## config.mk

```make
export PLATFORM = ihp-sg13g2
export DESIGN_NAME = stopwatch_counter_multi_flat
export DESIGN_NICKNAME = d
export VERILOG_FILES = /design/src/rtl/stopwatch_counter_multi_pkg.sv /design/src/rtl/stopwatch_counter_multi_if.sv /design/src/rtl/stopwatch_counter_multi_field.sv /design/src/rtl/stopwatch_counter_multi.sv /design/src/flat_wrapper.sv
export SDC_FILE = /design/constraint.sdc
export NUM_CORES = 1
export LEC_CHECK = 0
export BUFFER_PORTS_ARGS = -buffer_cell sg13g2_buf_4
export CORE_MARGIN = 17
export CORE_UTILIZATION = 38
export CTS_CLUSTER_DIAMETER = 200
export DETAILED_ROUTE_END_ITERATION = 7
export GPL_ROUTABILITY_DRIVEN = 0
export SYNTH_ARGS = -nofsm -noshare
export SYNTH_HDL_FRONTEND = slang
export SYNTH_SLANG_ARGS = --single-unit
```

## constraint.sdc

```tcl
create_clock -name clk_c -period 2.1 [get_ports clk_c]
set_clock_uncertainty 0.15 [all_clocks]
set_input_delay 0.42 -clock clk_c [delete_from_list [all_inputs] [get_ports clk_c]]
set_output_delay 0.42 -clock clk_c [all_outputs]
set_load 0.005 [all_outputs]
```

## src/rtl/stopwatch_counter_multi_pkg.sv

```systemverilog
`default_nettype none
// ---------------------------------------------------------------------------
// Module   : stopwatch_pkg
// Brief    : Shared constants, two-digit BCD field type and digit helpers
//            for the multi-field stopwatch counter.
// Options  : none (STOPWATCH_DOWN_EN is consumed by the interface and top)
// Revision : 1.0 - initial release
// ---------------------------------------------------------------------------
package stopwatch_pkg;

  localparam int BCD_W   = 4;
  localparam int SEC_MOD = 60;

  // One two-digit field: tens in the upper nibble, units in the lower.
  typedef struct packed {
    logic [BCD_W-1:0] tens;
    logic [BCD_W-1:0] units;
  } bcd2_t;

  // Saturate a digit at the given limit.
  function automatic logic [BCD_W-1:0] clamp_digit(input logic [BCD_W-1:0] v,
                                                   input logic [BCD_W-1:0] lim);
    return (v > lim) ? lim : v;
  endfunction

  // Binary value of a two-digit field (0..99).
  function automatic logic [6:0] bcd2_value(input bcd2_t f);
    return (7'(f.tens) * 7'd10) + 7'(f.units);
  endfunction

endpackage
`default_nettype wire

```

## src/rtl/stopwatch_counter_multi_if.sv

```systemverilog
`default_nettype none
// ---------------------------------------------------------------------------
// Module   : stopwatch_counter_multi_if
// Brief    : Control / display bundle between the tick source, the user
//            controls and the stopwatch counter.
// Options  : STOPWATCH_DOWN_EN adds the dir_down_c count-direction signal.
// Revision : 1.0 - initial release
// ---------------------------------------------------------------------------
interface stopwatch_counter_multi_if #(
  parameter int N_FIELDS = 2,
  parameter int SEL_W    = $clog2(2*N_FIELDS)
);
`ifdef STOPWATCH_DOWN_EN
  logic                  dir_down_c;
`endif
  logic                  tick_c;
  logic                  pause_c;
  logic                  adj_c;
  logic [SEL_W-1:0]      sel_c;
  logic [3:0]            num_c;
  logic                  load_c;
  logic [8*N_FIELDS-1:0] digits;
  logic                  running;
  logic                  wrap;
  logic                  done;

  // Driver side: tick generator, buttons and display consumer.
  modport master (
`ifdef STOPWATCH_DOWN_EN
    output dir_down_c,
`endif
    output tick_c, pause_c, adj_c, sel_c, num_c, load_c,
    input  digits, running, wrap, done
  );

  // Counter side.
  modport slave (
`ifdef STOPWATCH_DOWN_EN
    input  dir_down_c,
`endif
    input  tick_c, pause_c, adj_c, sel_c, num_c, load_c,
    output digits, running, wrap, done
  );
endinterface
`default_nettype wire

```

## src/rtl/stopwatch_counter_multi_field.sv

```systemverilog
`default_nettype none
// ---------------------------------------------------------------------------
// Module   : bcd_field_counter
// Brief    : One two-digit BCD field counting modulo MOD, with increment,
//            decrement, clamped single-digit load and carry/borrow outputs.
// Options  : none
// Revision : 1.0 - initial release
// ---------------------------------------------------------------------------
module bcd_field_counter
  import stopwatch_pkg::*;
#(
  parameter int MOD = 60
) (
  input  wire logic             clk_c,
  input  wire logic             reset_c,
  input  wire logic             inc,
  input  wire logic             dec,
  input  wire logic             load,
  input  wire logic             ld_tens,
  input  wire logic [BCD_W-1:0] value,
  output bcd2_t                 digits,
  output logic                  carry_out,
  output logic                  borrow_out,
  output logic                  is_zero
);

  localparam logic [BCD_W-1:0] TENS_MAX     = BCD_W'((MOD - 1) / 10);
  localparam logic [BCD_W-1:0] UNITS_AT_MAX = BCD_W'((MOD - 1) % 10);
  // Mod-60 fields saturate a written tens digit at 5; other moduli rely on
  // the full-value check below.
  localparam logic [BCD_W-1:0] TENS_LIM     = (MOD == SEC_MOD) ? 4'd5 : 4'd9;
  localparam logic [6:0]       MOD_V        = 7'(MOD);

  bcd2_t digits_q;
  bcd2_t digits_d;
  bcd2_t loaded;
  logic  at_max;

  assign at_max     = (digits_q.tens == TENS_MAX) && (digits_q.units == UNITS_AT_MAX);
  assign is_zero    = (digits_q == '0);
  assign carry_out  = inc & ~load & at_max;
  assign borrow_out = dec & ~load & ~inc & is_zero;
  assign digits     = digits_q;

  // Value a load would produce: clamp the written digit, then the field.
  always_comb begin
    loaded = digits_q;
    if (ld_tens) begin
      loaded.tens = clamp_digit(value, TENS_LIM);
    end else begin
      loaded.units = clamp_digit(value, 4'd9);
    end
    if (bcd2_value(loaded) >= MOD_V) begin
      loaded = '{tens: TENS_MAX, units: UNITS_AT_MAX};
    end
  end

  // Next field value: load has priority over increment over decrement.
  always_comb begin
    digits_d = digits_q;
    if (load) begin
      digits_d = loaded;
    end else if (inc) begin
      if (at_max) begin
        digits_d = '0;
      end else if (digits_q.units == 4'd9) begin
        digits_d.units = 4'd0;
        digits_d.tens  = digits_q.tens + 4'd1;
      end else begin
        digits_d.units = digits_q.units + 4'd1;
      end
    end else if (dec) begin
      if (is_zero) begin
        digits_d = '{tens: TENS_MAX, units: UNITS_AT_MAX};
      end else if (digits_q.units == 4'd0) begin
        digits_d.units = 4'd9;
        digits_d.tens  = digits_q.tens - 4'd1;
      end else begin
        digits_d.units = digits_q.units - 4'd1;
      end
    end
  end

  // Field register.
  always_ff @(posedge clk_c or posedge reset_c) begin
    if (reset_c) begin
      digits_q <= '0;
    end else begin
      digits_q <= digits_d;
    end
  end

endmodule
`default_nettype wire

```

## src/rtl/stopwatch_counter_multi.sv

```systemverilog
`default_nettype none
// ---------------------------------------------------------------------------
// Module   : stopwatch_counter_multi
// Brief    : N_FIELDS cascaded two-digit BCD stopwatch (SS, MM[, HH]) with
//            pause toggle, clamped per-digit adjust and a wrap pulse.
// Options  : STOPWATCH_DOWN_EN compiles in countdown (dir_down_c) and the
//            sticky done flag; without it done is tied low.
// Revision : 1.0 - initial release
// ---------------------------------------------------------------------------
module stopwatch_counter_multi
  import stopwatch_pkg::*;
#(
  parameter int N_FIELDS = 2,
  parameter int TOP_MOD  = 60,
  parameter int SEL_W    = $clog2(2*N_FIELDS)
) (
  input wire logic clk_c,
  input wire logic reset_c,
  stopwatch_counter_multi_if.slave bus
);

  localparam int FS_W = SEL_W - 1;

  logic                paused_q, paused_d;
  logic                wrap_q, wrap_d;
  logic                running;
  logic                tick_ok;
  logic                sel_ok;
  logic                load_ok;
  logic                count_up;
  logic                count_dn;
  logic                all_zero;
  logic [N_FIELDS:0]   inc_chain;
  logic [N_FIELDS:0]   dec_chain;
  logic [N_FIELDS-1:0] zero_w;
  bcd2_t               field_w [N_FIELDS];
  logic                unused_top_borrow;

  // Pause is sampled before any same-cycle toggle; adjust always freezes.
  assign running  = ~paused_q & ~bus.adj_c;
  assign tick_ok  = bus.tick_c & running;
  assign sel_ok   = (32'(bus.sel_c) < 32'(2*N_FIELDS));
  assign load_ok  = bus.load_c & bus.adj_c & sel_ok;
  assign all_zero = &zero_w;

  assign inc_chain[0]      = count_up;
  assign dec_chain[0]      = count_dn;
  assign unused_top_borrow = dec_chain[N_FIELDS];

  for (genvar i = 0; i < N_FIELDS; i++) begin : g_field
    localparam int FMOD = (i == N_FIELDS - 1) ? TOP_MOD : SEC_MOD;
    bcd_field_counter #(
      .MOD (FMOD)
    ) u_field (
      .clk_c      (clk_c),
      .reset_c    (reset_c),
      .inc        (inc_chain[i]),
      .dec        (dec_chain[i]),
      .load       (load_ok && (bus.sel_c[SEL_W-1:1] == FS_W'(i))),
      .ld_tens    (bus.sel_c[0]),
      .value      (bus.num_c),
      .digits     (field_w[i]),
      .carry_out  (inc_chain[i+1]),
      .borrow_out (dec_chain[i+1]),
      .is_zero    (zero_w[i])
    );
  end

  // Pack the field array onto the flat display bus.
  always_comb begin
    bus.digits = '0;
    for (int i = 0; i < N_FIELDS; i++) begin
      bus.digits[8*i +: 8] = field_w[i];
    end
  end

  // Pause toggle (ignored while adjusting) and the top-field wrap pulse.
  always_comb begin
    paused_d = paused_q ^ (bus.pause_c & ~bus.adj_c);
    wrap_d   = inc_chain[N_FIELDS];
  end

  // Control registers.
  always_ff @(posedge clk_c or posedge reset_c) begin
    if (reset_c) begin
      paused_q <= 1'b0;
      wrap_q   <= 1'b0;
    end else begin
      paused_q <= paused_d;
      wrap_q   <= wrap_d;
    end
  end

  assign bus.running = running;
  assign bus.wrap    = wrap_q;

`ifdef STOPWATCH_DOWN_EN
  logic done_q, done_d;

  // Direction split; a down tick at all-zero or after done is consumed.
  always_comb begin
    count_up = tick_ok & ~bus.dir_down_c;
    count_dn = tick_ok & bus.dir_down_c & ~done_q & ~all_zero;
    done_d   = done_q;
    if (load_ok) begin
      done_d = 1'b0;
    end else if (tick_ok && bus.dir_down_c && all_zero) begin
      done_d = 1'b1;
    end
  end

  // Sticky countdown-complete flag.
  always_ff @(posedge clk_c or posedge reset_c) begin
    if (reset_c) begin
      done_q <= 1'b0;
    end else begin
      done_q <= done_d;
    end
  end

  assign bus.done = done_q;
`else
  logic unused_all_zero;

  assign count_up        = tick_ok;
  assign count_dn        = 1'b0;
  assign unused_all_zero = all_zero;
  assign bus.done        = 1'b0;
`endif

endmodule
`default_nettype wire

```

## src/flat_wrapper.sv

```systemverilog
// flat-port wrapper written by rule: the top's interface ports become plain ports
module stopwatch_counter_multi_flat import stopwatch_pkg::*;
#(
  parameter int N_FIELDS = 2,
  parameter int TOP_MOD  = 60,
  parameter int SEL_W    = $clog2(2*N_FIELDS)
)
  (clk_c, reset_c, bus_tick_c, bus_pause_c, bus_adj_c, bus_sel_c, bus_num_c, bus_load_c, bus_digits, bus_running, bus_wrap, bus_done);
  stopwatch_counter_multi_if #(.N_FIELDS(N_FIELDS), .SEL_W(SEL_W)) bus_i ();
  input wire logic clk_c;
  input wire logic reset_c;
  input wire logic [$bits(bus_i.tick_c)-1:0] bus_tick_c;
  input wire logic [$bits(bus_i.pause_c)-1:0] bus_pause_c;
  input wire logic [$bits(bus_i.adj_c)-1:0] bus_adj_c;
  input wire logic [$bits(bus_i.sel_c)-1:0] bus_sel_c;
  input wire logic [$bits(bus_i.num_c)-1:0] bus_num_c;
  input wire logic [$bits(bus_i.load_c)-1:0] bus_load_c;
  output wire logic [$bits(bus_i.digits)-1:0] bus_digits;
  output wire logic [$bits(bus_i.running)-1:0] bus_running;
  output wire logic [$bits(bus_i.wrap)-1:0] bus_wrap;
  output wire logic [$bits(bus_i.done)-1:0] bus_done;
  assign bus_i.tick_c = bus_tick_c;
  assign bus_i.pause_c = bus_pause_c;
  assign bus_i.adj_c = bus_adj_c;
  assign bus_i.sel_c = bus_sel_c;
  assign bus_i.num_c = bus_num_c;
  assign bus_i.load_c = bus_load_c;
  assign bus_digits = bus_i.digits;
  assign bus_running = bus_i.running;
  assign bus_wrap = bus_i.wrap;
  assign bus_done = bus_i.done;
  stopwatch_counter_multi #(.N_FIELDS(N_FIELDS), .TOP_MOD(TOP_MOD), .SEL_W(SEL_W)) u_core (.clk_c(clk_c), .reset_c(reset_c), .bus(bus_i));
endmodule
```

==> impl_metrics.json, run 1 <==
{
  "layout_worst_path_cycle_share_pct": 71.4,
  "h-tree-depth": 2,
  "max_clock_freq_ghz": 0.667,
  "area_growth_pct": 19.9,
  "fillers": 414,
  "grt.total_usage_pct": 5.95,
  "cp-start-kind": "input port",
  "r2r_slack_ns": 0.61,
  "drv_fanout": 0,
  "cts_tree": "built",
  "crit_family": "simple AND/OR/NAND/NOR gates",
  "cp_num_buf_inv": 2,
  "cpPeakStageDelay_ns": 0.26,
  "metal3_wirelength_mm": 2.50,
  "reg2reg_from": "u_core.g_field[0].u_field.digits[3]$_DFFE_PP0P_",
  "peakVddDrop_mv": 4.65,
  "hold_violations": 0,
  "layout-drive-gt1-share_pct": 16.7,
  "dieWidth_um": 116,
  "critPathCaptureType": "flip-flop",
  "num_vias": 1463,
  "syn_inst": 188,
  "startpoint": "bus_adj_c",
  "detail-route-antenna-nets": 0,
  "cts_setup_buffers": 0,
  "dieArea_um2": 13500,
  "avgSynthCellArea_um2": 13.6,
  "clockRootBuffer": "buf_4",
  "pre_cts_slack_ns": 0.411,
  "crit_type": "input port to flip-flop",
  "yosys_warnings": 1,
  "ys_seq_elements": 18,
  "cp.required_ns": 2.02,
  "crit_arrival_ns": 1.42,
  "synthTopCellsByArea": "dfrbpq_1 (34%), o21ai_1 (6.0%), a21o_1 (5.9%)",
  "fin_ws_ns": 0.601,
  "cap_violations": 0,
  "clock-sinks": 18,
  "slew_viol_final": 0,
  "syn_nets": 200,
  "multi_input_area_um2": 1560,
  "wl_mm": 5.55,
  "firstDrtPassIters": 6,
  "setup_viol": 0,
  "synth_cell_types": 29,
  "tightest_slew_ns": 0.311,
  "antenna_found_initial": 0,
  "overflow": 0,
  "yosysTopAreaCell": "dfrbpq_1",
  "io_pins": 31,
  "start_util_pct": 39.6,
  "die_h_um": 116,
  "clock_latency_ns": 0.19,
  "synth_top_area_share_pct": 34.4,
  "wl_per_cell_um": 24.5,
  "cp_slowest_cell": "and4_1",
  "nWellTaps": 0,
  "ys_seq_area_share_pct": 34.4,
  "final_nets": 239,
  "min_path_type": "flip-flop to flip-flop",
  "grt_pass1_wl_mm": 9.22,
  "synth_area_um2": 2560,
  "drt-metal2-wl_mm": 2.91,
  "slew_headroom_pct": 87.6,
  "crit_chain": "buf_4, nor2_2, and4_1, buf_1, nand4_1, mux2_1, o21ai_1",
  "diodes": 0,
  "row_count": 21,
  "initialDrtViolationCount": 101,
  "final.setup.tns_ns": 0,
  "hold_start": "u_core.paused_q$_DFF_PP0_",
  "clk_pin_slew_worst_paths_ns": 0.04,
  "cts_resized": 0,
  "core_um2": 6480,
  "crit_path_max_fanout": 8,
  "grt_pass1_vias": 1524,
  "numCtsBuffers": 5,
  "viasPerCell": 6.44,
  "drc": 0,
  "rsz0062_at_grt": "false",
  "grt_max_degree": 9,
  "finalCriticalPeriod_ns": 1.50,
  "cts_hold_buf": 0,
  "clockBufferDepth": 2,
  "dp.final_hpwl_mm": 4.48,
  "power.leakage_nw": 224,
  "wl_metal4_um": 130,
  "regArea_um2": 882,
  "port_buffers": 29,
  "outcome": "completed",
  "power.density_nw_per_um2": 452
}
-- per-layer routing --
metal / vias up / track usage (%) / part of all wire [%]
Metal1: 770 / - / -
Metal2: 663 / 15.0 / 52
Metal3: 28 / 9.52 / 45
Metal4: 2 / 0 / 2.3
Metal5: - / 0 / 0.090
-- layout make-up --
class	count	share of cell area, %
tie	1	0.236
clock buffer	5	2.36
clock inverter	2	0.354
timing repair buffer	39	16.1
sequential	18	28.7
multi-input combinational	153	50.7
inverter	9	1.59
-- final timing paths --
| kind | to | depth (start not counted) |
|---|---|---|
| max | u_core.g_field[1].u_field.digits[2]$_DFFE_PP0P_ | 7 |
| min | u_core.paused_q$_DFF_PP0_ | 1 |
| max reg2reg | u_core.g_field[1].u_field.digits[2]$_DFFE_PP0P_ | 6 |
| min reg2reg | u_core.paused_q$_DFF_PP0_ | 1 |
| max in group asynchronous | u_core.g_field[0].u_field.digits[5]$_DFFE_PP0P_ | 3 |
| min in group asynchronous | u_core.paused_q$_DFF_PP0_ | 2 |
-- Yosys cell counts --
library cell and count:
buf_8 1, a21oi_1 13, xnor2_1 3, nor2_2 2, a22oi_1 7, a221oi_1 6
buf_1 6, tielo 1, a21o_1 12, and4_1 6, nor2_1 14, nor4_1 1
and3_1 2, o21ai_1 17, and2_1 11, nand2_1 13, xor2_1 1, or2_1 2
nand3b_1 2, dfrbpq_1 18, inv_1 9, nand2b_1 10, nor3_1 9, nor2b_2 2
nor2b_1 2, or3_1 5, nand4_1 2, nand3_1 8, mux2_1 3
-- state kept, by name, indices dropped and copies added (netlist names) --
name	flops
u_core.g_field.u_field.digits	16
u_core.paused_q	1
u_core.bus.wrap	1
-- metrics by stage --
stage | area (µm²) | total power, mW | utilization (%) | cells | hold WS (ns)
finish | 3070 | 1.39 | 47.5 | 227 | 0.145
detailed placement | 2990 | 1.22 | 46.2 | 220 | 0.143
CTS | 3070 | 1.40 | 47.5 | 227 | 0.154
global route | 3070 | 1.48 | 47.5 | 227 | 0.162
floorplan | 2560 | 0.989 | - | 188 | 0.121
global placement | 2990 | 1.22 | 46.2 | 220 | 0.139
-- power by group --
group	internal, mW	switching [mW]
logic	0.274	0.234
registers	0.611	0.101
clock network	0.0902	0.0788
total	0.975	0.414
-- logic make-up (layout without fill, tap and decap cells) --
family	count (synthesis)	after routing	share of synthesized area [%]
simple gates	91	91	33.5
xor+xnor	4	4	2.26
flops	18	18	34.4
other cells	1	1	0.283
compound gates	55	55	22.9
mux	3	3	2.12
buf+inv	16	55	4.53
-- cells in the final DEF (no fill, tap or decap), types with 7 or more instances in the layout --
cell,count
nand2_1,13
nand2b_1,10
nand3_1,8
and2_1,11
inv_1,11
nor3_1,9
a21o_1,12
dfrbpq_1,18
buf_1,10
a22oi_1,7
buf_4,34
a21oi_1,13
nor2_1,14
o21ai_1,17
No activity file was read; power rests on OpenSTA's default activity.
==> inputs of run 2 (changes only) <==
- clock period: 2.1 -> 1.5 ns (I/O delays scaled with it)
==> run 2 against run 1 <==
  * Die area did not move
  * Largest power group unchanged
  * Largest cell class unchanged
  * Final area increased by 1.9%
  * Power up 42%
==> impl_metrics.json, run 2 (synthesis gave the netlist of run 1 again) <==
{
  "firstDrtPassIters": 4,
  "diodes": 0,
  "r2r-end": "u_core.g_field[1].u_field.digits[4]$_DFFE_PP0P_",
  "final.setup.tns_ns": 0,
  "power.density_nw_per_um2": 631,
  "wl_mm": 5.75,
  "crit_type": "flip-flop to flip-flop",
  "multi_input_area_um2": 1560,
  "grt_max_degree": 9,
  "fillers": 403,
  "rsz0062_at_grt": "false",
  "nWellTaps": 0,
  "die_h_um": 116,
  "grt_pass1_vias": 1564,
  "post_layout_nonfiller_instances": 235,
  "reg2reg_from": "u_core.g_field[0].u_field.digits[6]$_DFFE_PP0P_",
  "cts_setup_buffers": 0,
  "regArea_um2": 882,
  "initialDrtViolationCount": 130,
  "hold_violations": 0,
  "wl_per_cell_um": 24.5,
  "cp-start-kind": "flip-flop",
  "core_um2": 6480,
  "overflow": 0,
  "ff2ff_path_depth": 5,
  "power.leakage_nw": 224,
  "hold-path-cell-count": 3,
  "clk_pin_slew_worst_paths_ns": 0.04,
  "clockRootBuffer": "buf_4",
  "grt.total_usage_pct": 6.20,
  "slew_viol_final": 0,
  "area_growth_pct": 22.2,
  "h-tree-depth": 2,
  "viasPerCell": 6.60,
  "cts_hold_buf": 0,
  "dp_cells": 228,
  "num_vias": 1552,
  "pre_cts_slack_ns": 0.106,
  "antenna_found_initial": 0,
  "drv_fanout": 0,
  "fin_ws_ns": 0.135,
  "crit_arrival_ns": 1.27,
  "cap_violations": 0,
  "cp.required_ns": 1.40,
  "row_count": 21,
  "layout-drive-gt1-share_pct": 16.2,
  "cts_resized": 0,
  "dieArea_um2": 13500,
  "start_util_pct": 39.6,
  "layout_common_cells": "buf_4 (34), buf_1 (18), dfrbpq_1 (18)",
  "hold_start": "bus_pause_c",
  "layout_worst_path_cycle_share_pct": 91.0,
  "setup_viol": 0,
  "largest_reg_flops": 16,
  "detail-route-antenna-nets": 0,
  "peakVddDrop_mv": 4.31,
  "numCtsBuffers": 5,
  "clock-sinks": 18,
  "mostFrequentLayoutCell": "buf_4",
  "crit_path_max_fanout": 7,
  "final_nets": 247,
  "clock_latency_ns": 0.19,
  "min_path_type": "input port to flip-flop",
  "max_clock_freq_ghz": 0.733,
  "r2r_slack_ns": 0.13,
  "port_buffers": 29,
  "cts_tree": "built",
  "drc": 0,
  "critPathCaptureType": "flip-flop",
  "io_pins": 31,
  "slew_headroom_pct": 90.1,
  "hold_end": "u_core.paused_q$_DFF_PP0_",
  "outcome": "completed",
  "grt_pass1_wl_mm": 9.53,
  "dieWidth_um": 116,
  "clockBufferDepth": 2,
  "finalCriticalPeriod_ns": 1.37,
  "tightest_slew_ns": 0.249,
  "dp.final_hpwl_mm": 4.60
}
## run 2: cell count changes in the layout (fill, tap and decap cells not counted)
cell / change
buf_1: +8
## run 2: through the flow
stage / util [%] / hold WS (ns) / power (mW) / instance area, µm²
floorplan: - / 0.121 / 1.39 / 2560
global placement: 47.1 / 0.133 / 1.74 / 3050
detailed placement: 47.1 / 0.137 / 1.74 / 3050
CTS: 48.3 / 0.133 / 1.98 / 3130
global route: 48.3 / 0.130 / 2.11 / 3130
finish: 48.3 / 0.133 / 1.98 / 3130
## run 2: how the worst max path moves through the flow
stage                                                                from                                         endpoint  slack, ns  depth (start not counted)
after detailed placement                                       bus_tick_c  u_core.g_field[1].u_field.digits[7]$_DFFE_PP0P_       0.11                          6
after global placement                                         bus_tick_c  u_core.g_field[1].u_field.digits[7]$_DFFE_PP0P_        0.1                          6
after global routing      u_core.g_field[0].u_field.digits[6]$_DFFE_PP0P_  u_core.g_field[1].u_field.digits[4]$_DFFE_PP0P_       0.02                          5
after CTS                 u_core.g_field[0].u_field.digits[6]$_DFFE_PP0P_  u_core.g_field[1].u_field.digits[4]$_DFFE_PP0P_       0.15                          5
final                     u_core.g_field[0].u_field.digits[6]$_DFFE_PP0P_  u_core.g_field[1].u_field.digits[4]$_DFFE_PP0P_       0.13                          5
after floorplan                                                 bus_adj_c  u_core.g_field[1].u_field.digits[7]$_DFFE_PP0P_       0.22                          6
## run 2: power breakdown
part           internal (mW)  switching, mW
Clock                  0.126          0.119
Combinational          0.396          0.346
Sequential             0.854          0.134
## run 2: layout make-up
type / count / area share, %
clock buffer: 5 / 2.32
clock inverter: 2 / 0.348
inverter: 9 / 1.56
multi-input combinational: 153 / 49.8
sequential: 18 / 28.2
tie: 1 / 0.232
timing repair buffer: 47 / 17.6
## run 2: layer usage
metal	share of wire [%]	routed length [µm]	vias to the layer above	GRT usage (%)
Metal1	-	-	786	-
Metal2	52	2980	732	16.3
Metal3	46	2640	34	9.41
Metal4	2.3	133	0	0
Metal5	0	0	-	0
## run 2: critical path, stage by stage, from the launching register on
cell,delay (ns)
dfrbpq_1,0.25
nand2b_1,0.18
nor2_2,0.16
and4_1,0.21
a21oi_1,0.09
a221oi_1,0.17
==> inputs of run 3 (changes only) <==
- clock period: 1.5 -> 1.3 ns (I/O delays scaled with it)
==> run 3 against run 2 <==
  * Register-to-register slack lost 0.05 ns
  * Non-clock buffer count up 30
  * Utilization up 4.1 points
  * Final cell count increased by 13%
  * Critical path depth is the same
  * Sequential power is 8% higher
  * Clock power grew 16%
  * Global-route usage up 0.13 points
  * Via count rose by 3.6%
  * Sequential share of layout area down 2.2 points
  * Final area grew 8.4%
  * Die area unchanged
==> impl_metrics.json, run 3 (synthesis gave the netlist of run 1 again) <==
{
  "outcome": "completed",
  "finalInstanceArea_um2": 3390,
  "overflow": 0,
  "viasPerCell": 6.07,
  "crit_family": "simple AND/OR/NAND/NOR gates",
  "largest_reg_flops": 16,
  "crit_path_max_fanout": 7,
  "numCtsBuffers": 5,
  "slew_viol_final": 0,
  "crit_type": "flip-flop to flip-flop",
  "cpPeakStageDelay_ns": 0.25,
  "min_path_type": "input port to flip-flop",
  "wl_metal4_um": 165,
  "drt-metal2-wl_mm": 3.09,
  "dieWidth_um": 116,
  "port_buffers": 29,
  "core_um2": 6480,
  "wl_per_cell_um": 22.3,
  "grt_pass1_wl_mm": 9.69,
  "grt_max_degree": 9,
  "max_clock_freq_ghz": 0.820,
  "hold_violations": 0,
  "cp-start-kind": "flip-flop",
  "die_h_um": 116,
  "grt.total_usage_pct": 6.33,
  "cp_num_buf_inv": 0,
  "tightest_slew_ns": 0.236,
  "placed_cell_area_um2": 3280,
  "fin_ws_ns": 0.0807,
  "finalCriticalPeriod_ns": 1.22,
  "nWellTaps": 0,
  "mostFrequentLayoutCell": "buf_1",
  "initialDrtViolationCount": 88,
  "pre_cts_slack_ns": -0.0283,
  "clockRootBuffer": "buf_4",
  "cp_slowest_cell": "and4_2",
  "peakVddDrop_mv": 7.69,
  "row_count": 21,
  "cts_tree": "built",
  "metal3_wirelength_mm": 2.64,
  "power.density_nw_per_um2": 699,
  "num_vias": 1608,
  "clock_latency_ns": 0.19,
  "area_growth_pct": 32.4,
  "detail-route-antenna-nets": 0,
  "start_util_pct": 39.6,
  "critPathCaptureType": "flip-flop",
  "cap_violations": 0,
  "setup_viol": 0,
  "clock-sinks": 18,
  "power.leakage_nw": 208,
  "clockBufferDepth": 2,
  "cp.required_ns": 1.21,
  "rsz0062_at_grt": "false",
  "layout_worst_path_cycle_share_pct": 93.8,
  "layout_common_cells": "buf_1 (41), buf_4 (36), dfrbpq_1 (18)",
  "layout-drive-gt1-share_pct": 17.7,
  "slew_headroom_pct": 90.6,
  "crit_chain": "nor2b_2, and4_2, and3_1, a21o_1, a221oi_1",
  "dieArea_um2": 13500,
  "grt_pass1_vias": 1601,
  "clk_pin_slew_worst_paths_ns": 0.04,
  "wl_mm": 5.90,
  "diodes": 0,
  "dp.final_hpwl_mm": 4.79,
  "h-tree-depth": 2,
  "cts_hold_buf": 0,
  "firstDrtPassIters": 4,
  "io_pins": 31,
  "crit_arrival_ns": 1.13,
  "drv_fanout": 0,
  "final_nets": 277,
  "antenna_found_initial": 0,
  "drc": 0
}
==> run 3: changes by cell type in the layout (fill, tap and decap cells not counted), sizes merged <==
| cell | change |
|---|---|
| buf | +30 |
==> run 3: where the power goes <==
group          switching, mW  total [mW]  internal (mW)
Sequential            0.0887        1.07          0.984
Clock                  0.140       0.286          0.146
Combinational          0.492        1.02          0.524
==> run 3: layout make-up <==
class,count,area (µm²)
Clock buffer,5,72.6
Clock inverter,2,10.9
Fill cell,403,3080
Inverter,9,49.0
Multi-Input combinational cell,153,1570
Sequential cell,18,882
Tie cell,1,7.26
Timing Repair Buffer,77,807
==> run 3: through the flow <==
step | std cells | total power, mW | hold slack (ns) | setup TNS, ns | util, %
floorplan | 188 | 1.60 | 0.121 | 0 | -
global placement | 256 | 2.07 | 0.133 | -0.0770 | 50.7
detailed placement | 256 | 2.08 | 0.136 | -0.112 | 50.7
CTS | 263 | 2.37 | 0.0920 | 0 | 52.0
global route | 265 | 2.54 | 0.0837 | 0 | 52.4
finish | 265 | 2.37 | 0.0951 | 0 | 52.4
==> run 3: tightest hold or removal path, delay by kind of cell <==
family        cells  cell delay [ns]
xor+xnor          1             0.05
buf+inv           1             0.06
simple gates      1             0.04
==> run 3: routing by layer <==
layer,vias to the layer above,track usage (%),part of all wire (%)
Metal2,730,16.9,52
Metal3,31,9.41,45
Metal1,847,-,-
Metal4,0,0,2.8
Metal5,-,0,0
==> run 3: worst paths after layout <==
check,from,endpoint,slack (ns),cells after the start
setup / recovery,u_core.g_field[0].u_field.digits[0]$_DFFE_PP0P_,u_core.g_field[1].u_field.digits[5]$_DFFE_PP0P_,0.08,5
hold / removal,bus_pause_c,u_core.paused_q$_DFF_PP0_,0.1,3
setup reg to reg,u_core.g_field[0].u_field.digits[0]$_DFFE_PP0P_,u_core.g_field[1].u_field.digits[5]$_DFFE_PP0P_,0.08,5
hold reg to reg,u_core.paused_q$_DFF_PP0_,u_core.paused_q$_DFF_PP0_,0.14,1
max in group asynchronous,reset_c,u_core.g_field[0].u_field.digits[7]$_DFFE_PP0P_,0.54,3
min in group asynchronous,reset_c,u_core.paused_q$_DFF_PP0_,0.16,2
==> run 3: repair_timing <==
item	in CTS	in global routing
setup buffers	0	2
gates resized for setup	0	4
setup endpoints to repair	0	8
